File: src/rtl/envelope_defs_pkg.sv
// Shared envelope definitions: phase codes, volume limits and ramp step arithmetic.
// Used by the ramp datapath and its gain stage (and by the envelope controller).
package envelope_defs_pkg;

  localparam int unsigned ENV_W  = 12;
  localparam int unsigned STEP_W = 8;
  localparam int unsigned PROD_W = 2 * ENV_W;

  localparam logic [ENV_W-1:0] VOLUME_RESET = 12'h000;
  localparam logic [ENV_W-1:0] VOLUME_MAX   = 12'h7FF;

  typedef enum logic [2:0] {
    PH_NONE    = 3'd0,
    PH_ATTACK  = 3'd1,
    PH_DECAY   = 3'd2,
    PH_SUSTAIN = 3'd3,
    PH_RELEASE = 3'd4,
    PH_BLANK   = 3'd5
  } phase_t;

  typedef struct packed {
    logic              valid;
    logic [PROD_W-1:0] prod;
  } gain_stage_t;

  function automatic logic [ENV_W-1:0] attack_next(input logic [ENV_W-1:0]  vol,
                                                   input logic [STEP_W-1:0] step,
                                                   input logic [ENV_W-1:0]  vmax);
    logic [ENV_W:0] sum;
    sum = (ENV_W+1)'(vol) + (ENV_W+1)'(step);
    if (sum > (ENV_W+1)'(vmax)) return vmax;
    return sum[ENV_W-1:0];
  endfunction

  // Lands exactly on the sustain level instead of overshooting or wrapping.
  function automatic logic [ENV_W-1:0] decay_next(input logic [ENV_W-1:0]  vol,
                                                  input logic [STEP_W-1:0] step,
                                                  input logic [ENV_W-1:0]  sus);
    logic [ENV_W:0] diff;
    diff = (ENV_W+1)'(vol) - (ENV_W+1)'(step);
    if ((vol <= sus) || diff[ENV_W] || (diff[ENV_W-1:0] < sus)) return sus;
    return diff[ENV_W-1:0];
  endfunction

  function automatic logic [ENV_W-1:0] release_next(input logic [ENV_W-1:0]  vol,
                                                    input logic [STEP_W-1:0] step);
    if (vol < ENV_W'(step)) return VOLUME_RESET;
    return vol - ENV_W'(step);
  endfunction

endpackage

File: src/rtl/env_vca12.sv
// Two-stage gain path: sample * volume registered, then truncated to 12 bits.
// Valid travels alongside; reset drops anything in flight.
module env_vca12
  import envelope_defs_pkg::*;
(
  input  logic             clk,
  input  logic             rst,
  input  logic [ENV_W-1:0] sample_i,
  input  logic             sample_valid_i,
  input  logic [ENV_W-1:0] volume,
  output logic [ENV_W-1:0] sample_o,
  output logic             sample_valid_o
);

  gain_stage_t s1;
  logic        unused_prod;

  // Full-scale volume is 0x7FF, so the useful product bits sit just below the MSB.
  assign unused_prod = ^{s1.prod[PROD_W-1], s1.prod[ENV_W-2:0]};

  always_ff @(posedge clk) begin
    if (rst) begin
      s1             <= '0;
      sample_o       <= '0;
      sample_valid_o <= 1'b0;
    end else begin
      s1.valid <= sample_valid_i;
      if (sample_valid_i) s1.prod <= PROD_W'(sample_i) * PROD_W'(volume);
      sample_valid_o <= s1.valid;
      if (s1.valid) sample_o <= s1.prod[PROD_W-2:ENV_W-1];
    end
  end

endmodule

File: src/rtl/envelope_ramp12.sv
// Per-voice envelope ramp: steps volume on new_sample ticks according to the
// controller's phase code, and applies it to the oscillator sample.
module envelope_ramp12
  import envelope_defs_pkg::*;
#(
  parameter logic [ENV_W-1:0] VOL_MAX = 12'h7FF,
  parameter int unsigned      RATE_W  = 8
) (
  input  logic              CLK,
  input  logic              RST,
  input  logic              new_sample,
  input  logic [2:0]        state,
  input  logic [RATE_W-1:0] attack_rate,
  input  logic [RATE_W-1:0] decay_rate,
  input  logic [RATE_W-1:0] release_rate,
  input  logic [STEP_W-1:0] attack_step,
  input  logic [STEP_W-1:0] decay_step,
  input  logic [STEP_W-1:0] release_step,
  input  logic [ENV_W-1:0]  sustain_value,
  output logic [ENV_W-1:0]  volume,
  output logic              step_tick,
  input  logic [ENV_W-1:0]  sample_i,
  input  logic              sample_valid_i,
  output logic [ENV_W-1:0]  sample_o,
  output logic              sample_valid_o
);

  phase_t            prev_state;
  phase_t            prev_nxt;
  phase_t            cur;
  logic [RATE_W-1:0] div_cnt;
  logic [RATE_W-1:0] div_nxt;
  logic [RATE_W-1:0] rate_sel;
  logic [ENV_W-1:0]  vol_nxt;
  logic [ENV_W-1:0]  stepped;
  logic              tick_nxt;

  always_ff @(posedge CLK) begin
    if (RST) begin
      volume     <= VOLUME_RESET;
      div_cnt    <= '0;
      prev_state <= PH_BLANK;
      step_tick  <= 1'b0;
    end else begin
      volume     <= vol_nxt;
      div_cnt    <= div_nxt;
      prev_state <= prev_nxt;
      step_tick  <= tick_nxt;
    end
  end

  // Per-phase rate and candidate stepped volume.
  always_comb begin
    cur      = phase_t'(state);
    rate_sel = '0;
    stepped  = volume;
    case (cur)
      PH_ATTACK: begin
        rate_sel = attack_rate;
        stepped  = attack_next(volume, attack_step, VOL_MAX);
      end
      PH_DECAY: begin
        rate_sel = decay_rate;
        stepped  = decay_next(volume, decay_step, sustain_value);
      end
      PH_RELEASE: begin
        rate_sel = release_rate;
        stepped  = release_next(volume, release_step);
      end
      default: ;
    endcase
  end

  // Next-state: only ticks touch the registers; a phase change restarts the divider.
  always_comb begin
    vol_nxt  = volume;
    div_nxt  = div_cnt;
    prev_nxt = prev_state;
    tick_nxt = 1'b0;
    if (new_sample) begin
      prev_nxt = cur;
      if (cur != prev_state) begin
        div_nxt = '0;
        if (cur == PH_SUSTAIN)    vol_nxt = sustain_value;
        else if (cur == PH_BLANK) vol_nxt = VOLUME_RESET;
      end else begin
        case (cur)
          PH_ATTACK, PH_DECAY, PH_RELEASE: begin
            if (div_cnt >= rate_sel) begin
              div_nxt  = '0;
              tick_nxt = 1'b1;
              vol_nxt  = stepped;
            end else begin
              div_nxt = div_cnt + RATE_W'(1);
            end
          end
          PH_SUSTAIN: vol_nxt = sustain_value;
          PH_BLANK:   vol_nxt = VOLUME_RESET;
          default: ;
        endcase
      end
    end
  end

  env_vca12 u_vca (
    .clk            (CLK),
    .rst            (RST),
    .sample_i       (sample_i),
    .sample_valid_i (sample_valid_i),
    .volume         (volume),
    .sample_o       (sample_o),
    .sample_valid_o (sample_valid_o)
  );

endmodule
File: config.mk
export PLATFORM = ihp-sg13g2
export DESIGN_NAME = envelope_ramp12
export DESIGN_NICKNAME = d
export VERILOG_FILES = /design/src/rtl/envelope_defs_pkg.sv /design/src/rtl/env_vca12.sv /design/src/rtl/envelope_ramp12.sv
export SDC_FILE = /design/constraint.sdc
export NUM_CORES = 1
export LEC_CHECK = 0
export BUFFER_PORTS_ARGS = -buffer_cell sg13g2_buf_4
export CORE_AREA = 30 30 241 264
export DETAILED_ROUTE_END_ITERATION = 6
export DIE_AREA = 0 0 271 294
export SLEW_MARGIN = 25
export SYNTH_ARGS = -nofsm -noshare
export SYNTH_HDL_FRONTEND = slang
export SYNTH_SLANG_ARGS = --single-unit
File: constraint.sdc
create_clock -name CLK -period 7.8 [get_ports CLK]
set_input_delay 1.56 -clock CLK [delete_from_list [all_inputs] [get_ports CLK]]
set_output_delay 1.56 -clock CLK [all_outputs]
set_load 0.05 [all_outputs]
==> results of run 1 <==
## flip-flops by register name, indices dropped and copies added, names as in the netlist
register,cells
div_cnt,8
step_tick,1
volume,12
u_vca.s1,13
u_vca.sample_valid_o,1
u_vca.sample_o,12
prev_state,3
## cells in the final DEF, fill, tap and decap left out, types with 10 or more instances in the layout
| master | n |
|---|---|
| a21o_1 | 39 |
| a21oi_1 | 110 |
| a221oi_1 | 44 |
| a22oi_1 | 55 |
| and2_1 | 39 |
| and3_1 | 17 |
| buf_1 | 118 |
| buf_4 | 104 |
| dfrbpq_1 | 50 |
| inv_1 | 75 |
| mux2_1 | 13 |
| nand2_1 | 255 |
| nand2b_1 | 49 |
| nand3_1 | 37 |
| nand4_1 | 26 |
| nor2_1 | 136 |
| nor2b_1 | 42 |
| nor3_1 | 35 |
| nor4_1 | 16 |
| o21ai_1 | 191 |
| or2_1 | 38 |
| or3_1 | 10 |
| tiehi | 50 |
| xnor2_1 | 198 |
| xor2_1 | 69 |
## cell usage after synthesis, types with 2 or more instances
cell type  count
and2_1        39
a221oi_1      44
nand2b_1      49
inv_1         69
buf_1        101
dfrbpq_1      50
nand4_1       26
or4_1          2
o21ai_1      191
xnor2_1      198
buf_2         39
nor2_2         2
nor2_1       136
nand2_1      255
a22oi_1       55
a21oi_1      110
nor2b_1       42
a21oi_2        2
xor2_1        69
and3_2         2
nand2_2        2
buf_8         25
or3_1         10
or2_1         38
a21o_1        39
buf_4         23
mux2_1        13
buf_16         3
nand3_1       37
and4_1         4
and3_1        17
nor3_1        35
nand3b_1       9
nor4_1        16
## per-layer routing
metal   vias up  global-route usage (%)  routed length (um)
Metal1     6031                       -                   -
Metal2     5126                   17.63               22830
Metal3      243                   10.75               18330
Metal4        2                 0.04890                1329
Metal5        -                       0                  44
## final timing paths
| kind | slack [ps] | start | cells past startpoint | end |
|---|---|---|---|---|
| worst max register to register | 4020 | volume[5]$_SDFFE_PP0P_ | 21 | u_vca.s1[19]$_SDFFE_PP0P_ |
| worst max-delay path | 2820 | sample_i[5] | 20 | u_vca.s1[19]$_SDFFE_PP0P_ |
| worst min register to register | 300 | u_vca.s1[20]$_SDFFE_PP0P_ | 2 | u_vca.sample_o[9]$_SDFFE_PP0P_ |
| worst min-delay path | 300 | u_vca.s1[20]$_SDFFE_PP0P_ | 2 | u_vca.sample_o[9]$_SDFFE_PP0P_ |
## cells by family after synthesis
kind of cell	Yosys count	share of synthesized area [%]
AO/OA/AOI/OAI	442	22.87
buffers and inverters	261	12.84
multiplexers	13	1.197
other	1	0.03684
XOR/XNOR	267	19.67
AND/OR/NAND/NOR	722	30.95
flip-flops	50	12.43
## metrics by stage
stage	setup WS [ps]	std cells	utilization, %
final	2816	1851	42.24
after global routing	2520	1851	42.24
after CTS	2838	1851	42.24
after detailed placement	2642	1836	41.73
after global placement	2706	1836	41.73
after floorplan	3615	1805	-
## final cells by class
type	count	area [um^2]	share of cell area (%)
multi-input cells	1444	14720	71.71
flip-flops and latches	50	2449	11.94
repair buffers	222	2366	11.53
inverters	70	382.8	1.865
tie cells	50	362.9	1.768
clock buffers	9	212.3	1.034
clock inverters	6	32.66	0.1591
## worst max-delay path, delay by kind of cell
family | cells | cell delay [ps]
muxes | 1 | 220
buffers and inverters | 2 | 300
AOI/OAI and AO/OA | 7 | 1330
and+or+nand+nor | 5 | 680
xor gates and xnor gates | 5 | 950
## power groups by stage
stage	Clock [mW]	Combinational, mW	Sequential [mW]
2_1_floorplan	0	0.147	0.361
3_5_place_dp	0	0.192	0.359
3_3_place_gp	0	0.188	0.359
4_1_cts	0.167	0.192	0.356
5_1_grt	0.176	0.213	0.356
6_report	0.161	0.194	0.356
==> impl_metrics.ini, run 1 <==
[worst_setup_path]
cp.arrival_ps = 5040
crit_type = primary input to flop
start_kind = primary input
cpMaxStageDelayCell = a221oi_1
crit_path_max_fanout = 8
cp-end-kind = flop
slowest_delay_ps = 510
crit_required_ps = 7860
crit_chain = buf_4 -> buf_1 -> nand2_1 -> xnor2_1 -> xnor2_1 -> xnor2_1 -> xor2_1 -> mux2_1 -> or4_1 -> o21ai_1 -> nand2_1 -> xor2_1 -> a21o_1 -> and3_1 -> a221oi_1 -> nor2_2 -> o21ai_1 -> a21o_2 -> a221oi_1 -> o21ai_1

[power_and_ir_drop]
p_int_mw = 0.5203
p_leak_nw = 1820
finalPower_mw = 0.7102
clockPowerShare_pct = 22.6
combPwrFrac_pct = 27.3
power.density_mw_per_mm2 = 34.60
pwr-share-seq_pct = 50.1
max-vdd-ir-drop_mv = 1.804
p_sw_mw = 0.1880
switching_share_pct = 26.47

[drt]
drt-vias-per-instance = 6.160
avgRoutedWirePerCell_um = 22.97
vias = 11400
drt_iter0_drc = 700
ant_nets = 0
drc = 0
drt-pass1-iter-count = 5
finalWirelength_um = 42530

[grt]
grt_pass1_wl_um = 67260
antenna_found_initial = 0
grt_pass1_vias = 10880
grt_max_degree = 9
globalRouteOverflowTotal = 0
grt_usage_pct = 6.928

[floorplan]
taps = 0
die-height_um = 294
die_w_um = 271
rows = 61
dieArea_mm2 = 0.07967
initial_core_util_pct = 40.55
core_mm2 = 0.04859
num_io_pins = 105

[sta]
rsz0062_at_grt = false
drv_fanout = 0
drv_slew = 0
finalSetupViolCount = 0
skew_ps = 6.648
hold_viol = 0
hold_slack_ps = 299.4
relSlewSlack_pct = 76.07
period_share_pct = 63.90
setup_tns_ps = 0
finalCriticalPeriod_ps = 4984
fmax_ghz = 0.2006
worstMarginPinSlew_ps = 599.9

[clocking]
numCtsBuffers = 9
clock-sinks = 50
clkTransAtPathRegs_ps = 30
cts.path.max_buffers = 2
cts_tree = done
cts-hold-fix-buffers = 0
ctsResizeCount = 0
clockRootBuffer = buf_8
cts_setup_buffers = 0
clk_latency_ps = 190
htreeDepth = 3

[placement]
dp_hpwl_um = 36030
post_dp_cell_area_mm2 = 0.02028
port_buffers = 104
gp_congestion = 0.5422

[final_layout]
finish.instance_area_mm2 = 0.02052
fill_cells = 3204
drive_above_1_share_pct = 6.699
area_delta_synth_final_pct = 4.163
diodes = 0
final_nets = 1926

[yosys]
yosysTopAreaCell = xnor2_1
netlist_area_mm2 = 0.01970
syn_area_per_cell_um2 = 11.22
ys_seq_elements = 50
dominantRegCellSynth = dfrbpq_1
yosysWarnings = 1
synth.distinct_cells = 38
synthTopCellsByArea = xnor2_1 (15%), dfrbpq_1 (12%), nand2_1 (9.4%)
syn_inst = 1756
seq_area_frac_synth_pct = 12.43
yosys.area.top_type_share_pct = 14.59

[worst_hold_path]
hp-class = flop to flop

[run_status]
status = finished, final reports clean

[run]
max_cap_viol_count = 0
Note: power is estimated with default switching activity, not from simulation.
==> run 2, diff against run 1 <==
==> constraint.sdc (replaced) <==
create_clock -name CLK -period 4.6 [get_ports CLK]
set_input_delay 0.92 -clock CLK [delete_from_list [all_inputs] [get_ports CLK]]
set_output_delay 0.92 -clock CLK [all_outputs]
set_load 0.05 [all_outputs]
==> impl_metrics.ini, run 2 (synthesis results as in run 1) <==
[floorplan]
die-height_um = 294
core_mm2 = 0.04859
dieArea_mm2 = 0.07967
initial_core_util_pct = 40.55
rows = 61
die_w_um = 271
taps = 0
num_io_pins = 105

[worst_setup_path]
r2r-start = volume[5]$_SDFFE_PP0P_
critical_path_buf_inv_count = 4
crit_end = u_vca.s1[19]$_SDFFE_PP0P_
r2r_slack_ps = 960
cpMaxStageDelayCell = o21ai_1
crit_required_ps = 4660
start_kind = primary input
r2r_end = u_vca.s1[21]$_SDFFE_PP0P_
slowest_delay_ps = 240
crit_type = primary input to flop
critPathLaunch = sample_i[2]
cp-end-kind = flop
path_delay_family = compound AO/OA/AOI/OAI gates
crit_chain = buf_4 -> buf_1 -> buf_1 -> nand2_1 -> xor2_1 -> xnor2_1 -> xnor2_1 -> xnor2_1 -> o21ai_1 -> nand3_1 -> and3_1 -> nor4_1 -> xor2_1 -> a21o_1 -> and3_1 -> a221oi_1 -> buf_1 -> nor2_2 -> o21ai_1 -> a21o_2 -> a221oi_1 -> o21ai_1
ff2ff_path_depth = 21
crit_path_max_fanout = 8
crit_cells = 22
cp.arrival_ps = 4120

[power_and_ir_drop]
finalPower_mw = 1.199
p_sw_mw = 0.3138
clockPowerShare_pct = 22.4
max-vdd-ir-drop_mv = 5.124
combPwrFrac_pct = 27.3
p_leak_nw = 1812
switching_share_pct = 26.19
power.density_mw_per_mm2 = 58.34
pwr-share-seq_pct = 50.3
p_int_mw = 0.8829

[drt]
ant_nets = 0
drc = 0
drt-vias-per-instance = 6.172
finalWirelength_um = 42220
drt-pass1-iter-count = 5
avgRoutedWirePerCell_um = 22.77
drt_iter0_drc = 593
vias = 11440

[grt]
grt_use_metal3_pct = 10.69
grt_max_degree = 9
grt_usage_pct = 6.944
use_metal2_pct = 17.83
top_usage_layer = Metal2
grt_pass1_vias = 10920
gr-usage-metal4_pct = 0
antenna_found_initial = 0
grt_pass1_wl_um = 67700
globalRouteOverflowTotal = 0

[sta]
hold_viol = 0
rsz0062_at_grt = false
drv_fanout = 0
relSlewSlack_pct = 82.31
setup_tns_ps = 0
skew_ps = 6.032
worstMarginPinSlew_ps = 443.6
drv_slew = 0
finalSetupViolCount = 0
finalCriticalPeriod_ps = 4053
fmax_ghz = 0.2467
period_share_pct = 88.12

[placement]
port_buffers = 104
gp_congestion = 0.5396
dp_hpwl_um = 36010

[clocking]
clockRootBuffer = buf_8
htreeDepth = 3
cts_setup_buffers = 0
cts-hold-fix-buffers = 0
numCtsBuffers = 9
clock-sinks = 50
ctsResizeCount = 0
clk_latency_ps = 190
clkTransAtPathRegs_ps = 30
cts.path.max_buffers = 2
cts_tree = done

[final_layout]
final_common_cell = nand2_1
diodes = 0
final_nets = 1929
top_regs = u_vca.s1 (13), u_vca.sample_o (12), volume (12)
fill_cells = 3229
largest_register_ffs = 13
final_cell_mix = nand2_1 (255), xnor2_1 (198), o21ai_1 (191)
top_register = u_vca.s1
drive_above_1_share_pct = 6.688
area_delta_synth_final_pct = 4.273

[run]
max_cap_viol_count = 0

[run_status]
status = finished, final reports clean

[worst_hold_path]
hp-class = flop to flop
run 2: cell count changes in the layout (fill, tap and decap cells not counted), sizes merged:
cell / delta
buf: +3
run 2: how the worst min path moves through the flow:
stage | from | endpoint | slack, ps | cells past startpoint
floorplan | u_vca.s1[11]$_SDFFE_PP0P_ | u_vca.sample_o[0]$_SDFFE_PP0P_ | 270 | 2
global placement | u_vca.s1[16]$_SDFFE_PP0P_ | u_vca.sample_o[5]$_SDFFE_PP0P_ | 290 | 2
detailed placement | u_vca.s1[16]$_SDFFE_PP0P_ | u_vca.sample_o[5]$_SDFFE_PP0P_ | 290 | 2
CTS | u_vca.s1[16]$_SDFFE_PP0P_ | u_vca.sample_o[5]$_SDFFE_PP0P_ | 300 | 2
global route | u_vca.s1[16]$_SDFFE_PP0P_ | u_vca.sample_o[5]$_SDFFE_PP0P_ | 320 | 2
finish | u_vca.s1[16]$_SDFFE_PP0P_ | u_vca.sample_o[5]$_SDFFE_PP0P_ | 300 | 2
run 2: per-layer routing:
metal	routed length (um)	vias to the layer above
Metal5	0	-
Metal4	1390	0
Metal3	18120	281
Metal2	22710	5125
Metal1	-	6036
run 2: cell type report:
| cell class | instances | area [um^2] | share of cell area (%) |
|---|---|---|---|
| Timing Repair Buffer | 225 | 2388 | 11.62 |
| Clock inverter | 6 | 32.66 | 0.1590 |
| Inverter | 70 | 382.8 | 1.863 |
| Sequential cell | 50 | 2449 | 11.92 |
| Tie cell | 50 | 362.9 | 1.766 |
| Clock buffer | 9 | 212.3 | 1.033 |
| Multi-Input combinational cell | 1444 | 14720 | 71.63 |
run 2: power by group through the flow:
stage | Clock, mW | Combinational [mW] | Sequential, mW
6_report | 0.268 | 0.327 | 0.603
5_1_grt | 0.297 | 0.363 | 0.604
4_1_cts | 0.280 | 0.325 | 0.603
3_5_place_dp | 0 | 0.324 | 0.610
3_3_place_gp | 0 | 0.318 | 0.609
2_1_floorplan | 0 | 0.250 | 0.612
run 2: through the flow:
step / std cells / setup slack, ps / area (um^2) / util, % / hold WS (ps)
2_1_floorplan: 1805 / 1055 / 20060 / - / 271.1
3_3_place_gp: 1839 / 465.1 / 20300 / 41.78 / 288.8
3_5_place_dp: 1839 / 401.3 / 20300 / 41.78 / 294.2
4_1_cts: 1854 / 604.2 / 20540 / 42.28 / 304.3
5_1_grt: 1854 / 183.7 / 20540 / 42.28 / 317.6
6_report: 1854 / 546.5 / 20540 / 42.28 / 300.8
run 2: worst reg2reg max path, stage delays in order (launching register included):
cell	delay (ps)
dfrbpq_1	250
buf_1	190
buf_1	210
buf_1	190
a22oi_1	100
o21ai_1	290
xor2_1	190
xnor2_1	120
and3_1	160
or3_1	110
and2_1	140
a22oi_1	80
a221oi_1	250
nor2b_1	260
inv_1	190
and4_1	150
o21ai_1	130
o21ai_1	110
o21ai_1	130
xor2_1	140
mux2_1	110
nor2_1	30
==> run 3, diff against run 2 <==
--- a/config.mk
+++ b/config.mk
@@ -9,6 +9,7 @@
 export CORE_AREA = 30 30 241 264
 export DETAILED_ROUTE_END_ITERATION = 6
 export DIE_AREA = 0 0 271 294
+export MAX_ROUTING_LAYER = Metal4
 export SLEW_MARGIN = 25
 export SYNTH_ARGS = -nofsm -noshare
 export SYNTH_HDL_FRONTEND = slang
==> impl_metrics.ini, run 3 (synthesis results as in run 1) <==
[worst_setup_path]
cp.arrival_ps = 4110
crit_path_max_fanout = 8
start_kind = primary input
crit_type = primary input to flop
crit_required_ps = 4660
cp-end-kind = flop

[sta]
hold_viol = 0
relSlewSlack_pct = 82.48
period_share_pct = 87.97
fmax_ghz = 0.2471
hold_slack_ps = 300.9
fin_ws_ps = 553.3
rsz0062_at_grt = false
worstMarginPinSlew_ps = 439.4
finalCriticalPeriod_ps = 4047
skew_ps = 7.280
finalSetupViolCount = 0
setup_tns_ps = 0
drv_slew = 0
drv_fanout = 0

[clocking]
ctsResizeCount = 0
clk_latency_ps = 190
clock-sinks = 50
cts.path.max_buffers = 2
htreeDepth = 3
clockRootBuffer = buf_8
cts_tree = done
clkTransAtPathRegs_ps = 30
cts_setup_buffers = 0
cts-hold-fix-buffers = 0
numCtsBuffers = 9

[power_and_ir_drop]
p_leak_nw = 1812
max-vdd-ir-drop_mv = 5.134
finalPower_mw = 1.199
power.density_mw_per_mm2 = 58.35

[placement]
post_dp_cell_area_mm2 = 0.02030
dpl_worst_slack_ps = 401.3
dp_hpwl_um = 36010
dp_cells = 1839
gp_congestion = 0.6784
port_buffers = 104

[final_layout]
largest_register_ffs = 13
drive_above_1_share_pct = 6.688
diodes = 0
top_regs = u_vca.s1 (13), u_vca.sample_o (12), volume (12)
final_cell_mix = nand2_1 (255), xnor2_1 (198), o21ai_1 (191)
finish.instance_area_mm2 = 0.02054
top_register = u_vca.s1
area_delta_synth_final_pct = 4.273
final_cells = 1854
final_nets = 1929
utilization_pct = 42.28
final_common_cell = nand2_1

[floorplan]
rows = 61
num_io_pins = 105
dieArea_mm2 = 0.07967
die-height_um = 294
taps = 0
core_mm2 = 0.04859
die_w_um = 271
initial_core_util_pct = 40.55

[grt]
antenna_found_initial = 0
grt_max_degree = 9
globalRouteOverflowTotal = 0
grt_pass1_wl_um = 67810
grt_usage_pct = 9.595
grt_pass1_vias = 11010

[drt]
drc = 0
drt-vias-per-instance = 6.169
avgRoutedWirePerCell_um = 22.78
finalWirelength_um = 42230
drt_iter0_drc = 565
ant_nets = 0
drt-pass1-iter-count = 5
vias = 11440

[worst_hold_path]
hp-class = flop to flop

[run]
max_cap_viol_count = 0

[run_status]
status = finished, final reports clean
[run 3: cell counts in the layout (fill, tap and decap cells not counted)]
Identical to the previous run, type by type.
[run 3: area by class of cell]
class / count / area [um^2]
Sequential cell: 50 / 2449
Timing Repair Buffer: 225 / 2388
Fill cell: 3229 / 28040
Tie cell: 50 / 362.9
Inverter: 70 / 382.8
Clock buffer: 9 / 212.3
Clock inverter: 6 / 32.66
Multi-Input combinational cell: 1444 / 14720
[run 3: final timing paths]
| path | end | slack (ps) | startpoint | cells past startpoint |
|---|---|---|---|---|
| hold reg to reg | u_vca.sample_o[5]$_SDFFE_PP0P_ | 300 | u_vca.s1[16]$_SDFFE_PP0P_ | 2 |
| setup / recovery | u_vca.s1[19]$_SDFFE_PP0P_ | 550 | sample_i[2] | 22 |
| hold / removal | u_vca.sample_o[5]$_SDFFE_PP0P_ | 300 | u_vca.s1[16]$_SDFFE_PP0P_ | 2 |
| setup reg to reg | u_vca.s1[21]$_SDFFE_PP0P_ | 990 | volume[5]$_SDFFE_PP0P_ | 21 |
[run 3: worst max-delay path, stage by stage]
cell and delay, ps:
buf_4 90, buf_1 160, buf_1 180, nand2_1 90, xor2_1 150, xnor2_1 170
xnor2_1 140, xnor2_1 140, o21ai_1 240, nand3_1 240, and3_1 130, nor4_1 190
xor2_1 160, a21o_1 130, and3_1 140, a221oi_1 80, buf_1 180, nor2_2 120
o21ai_1 90, a21o_2 150, a221oi_1 160, o21ai_1 90
[run 3: metal layers]
layer	vias up	wire length, um	share of wire [%]	global-route usage (%)
Metal5	-	0	0	-
Metal1	6041	-	-	-
Metal4	0	1543	3.7	0
Metal2	5108	22510	53	17.81
Metal3	288	18170	43	10.68
[run 3: where the power goes]
| group | internal, mW | switching [mW] |
|---|---|---|
| Sequential | 0.598 | 0.00507 |
| Combinational | 0.137 | 0.190 |
| Clock | 0.148 | 0.119 |
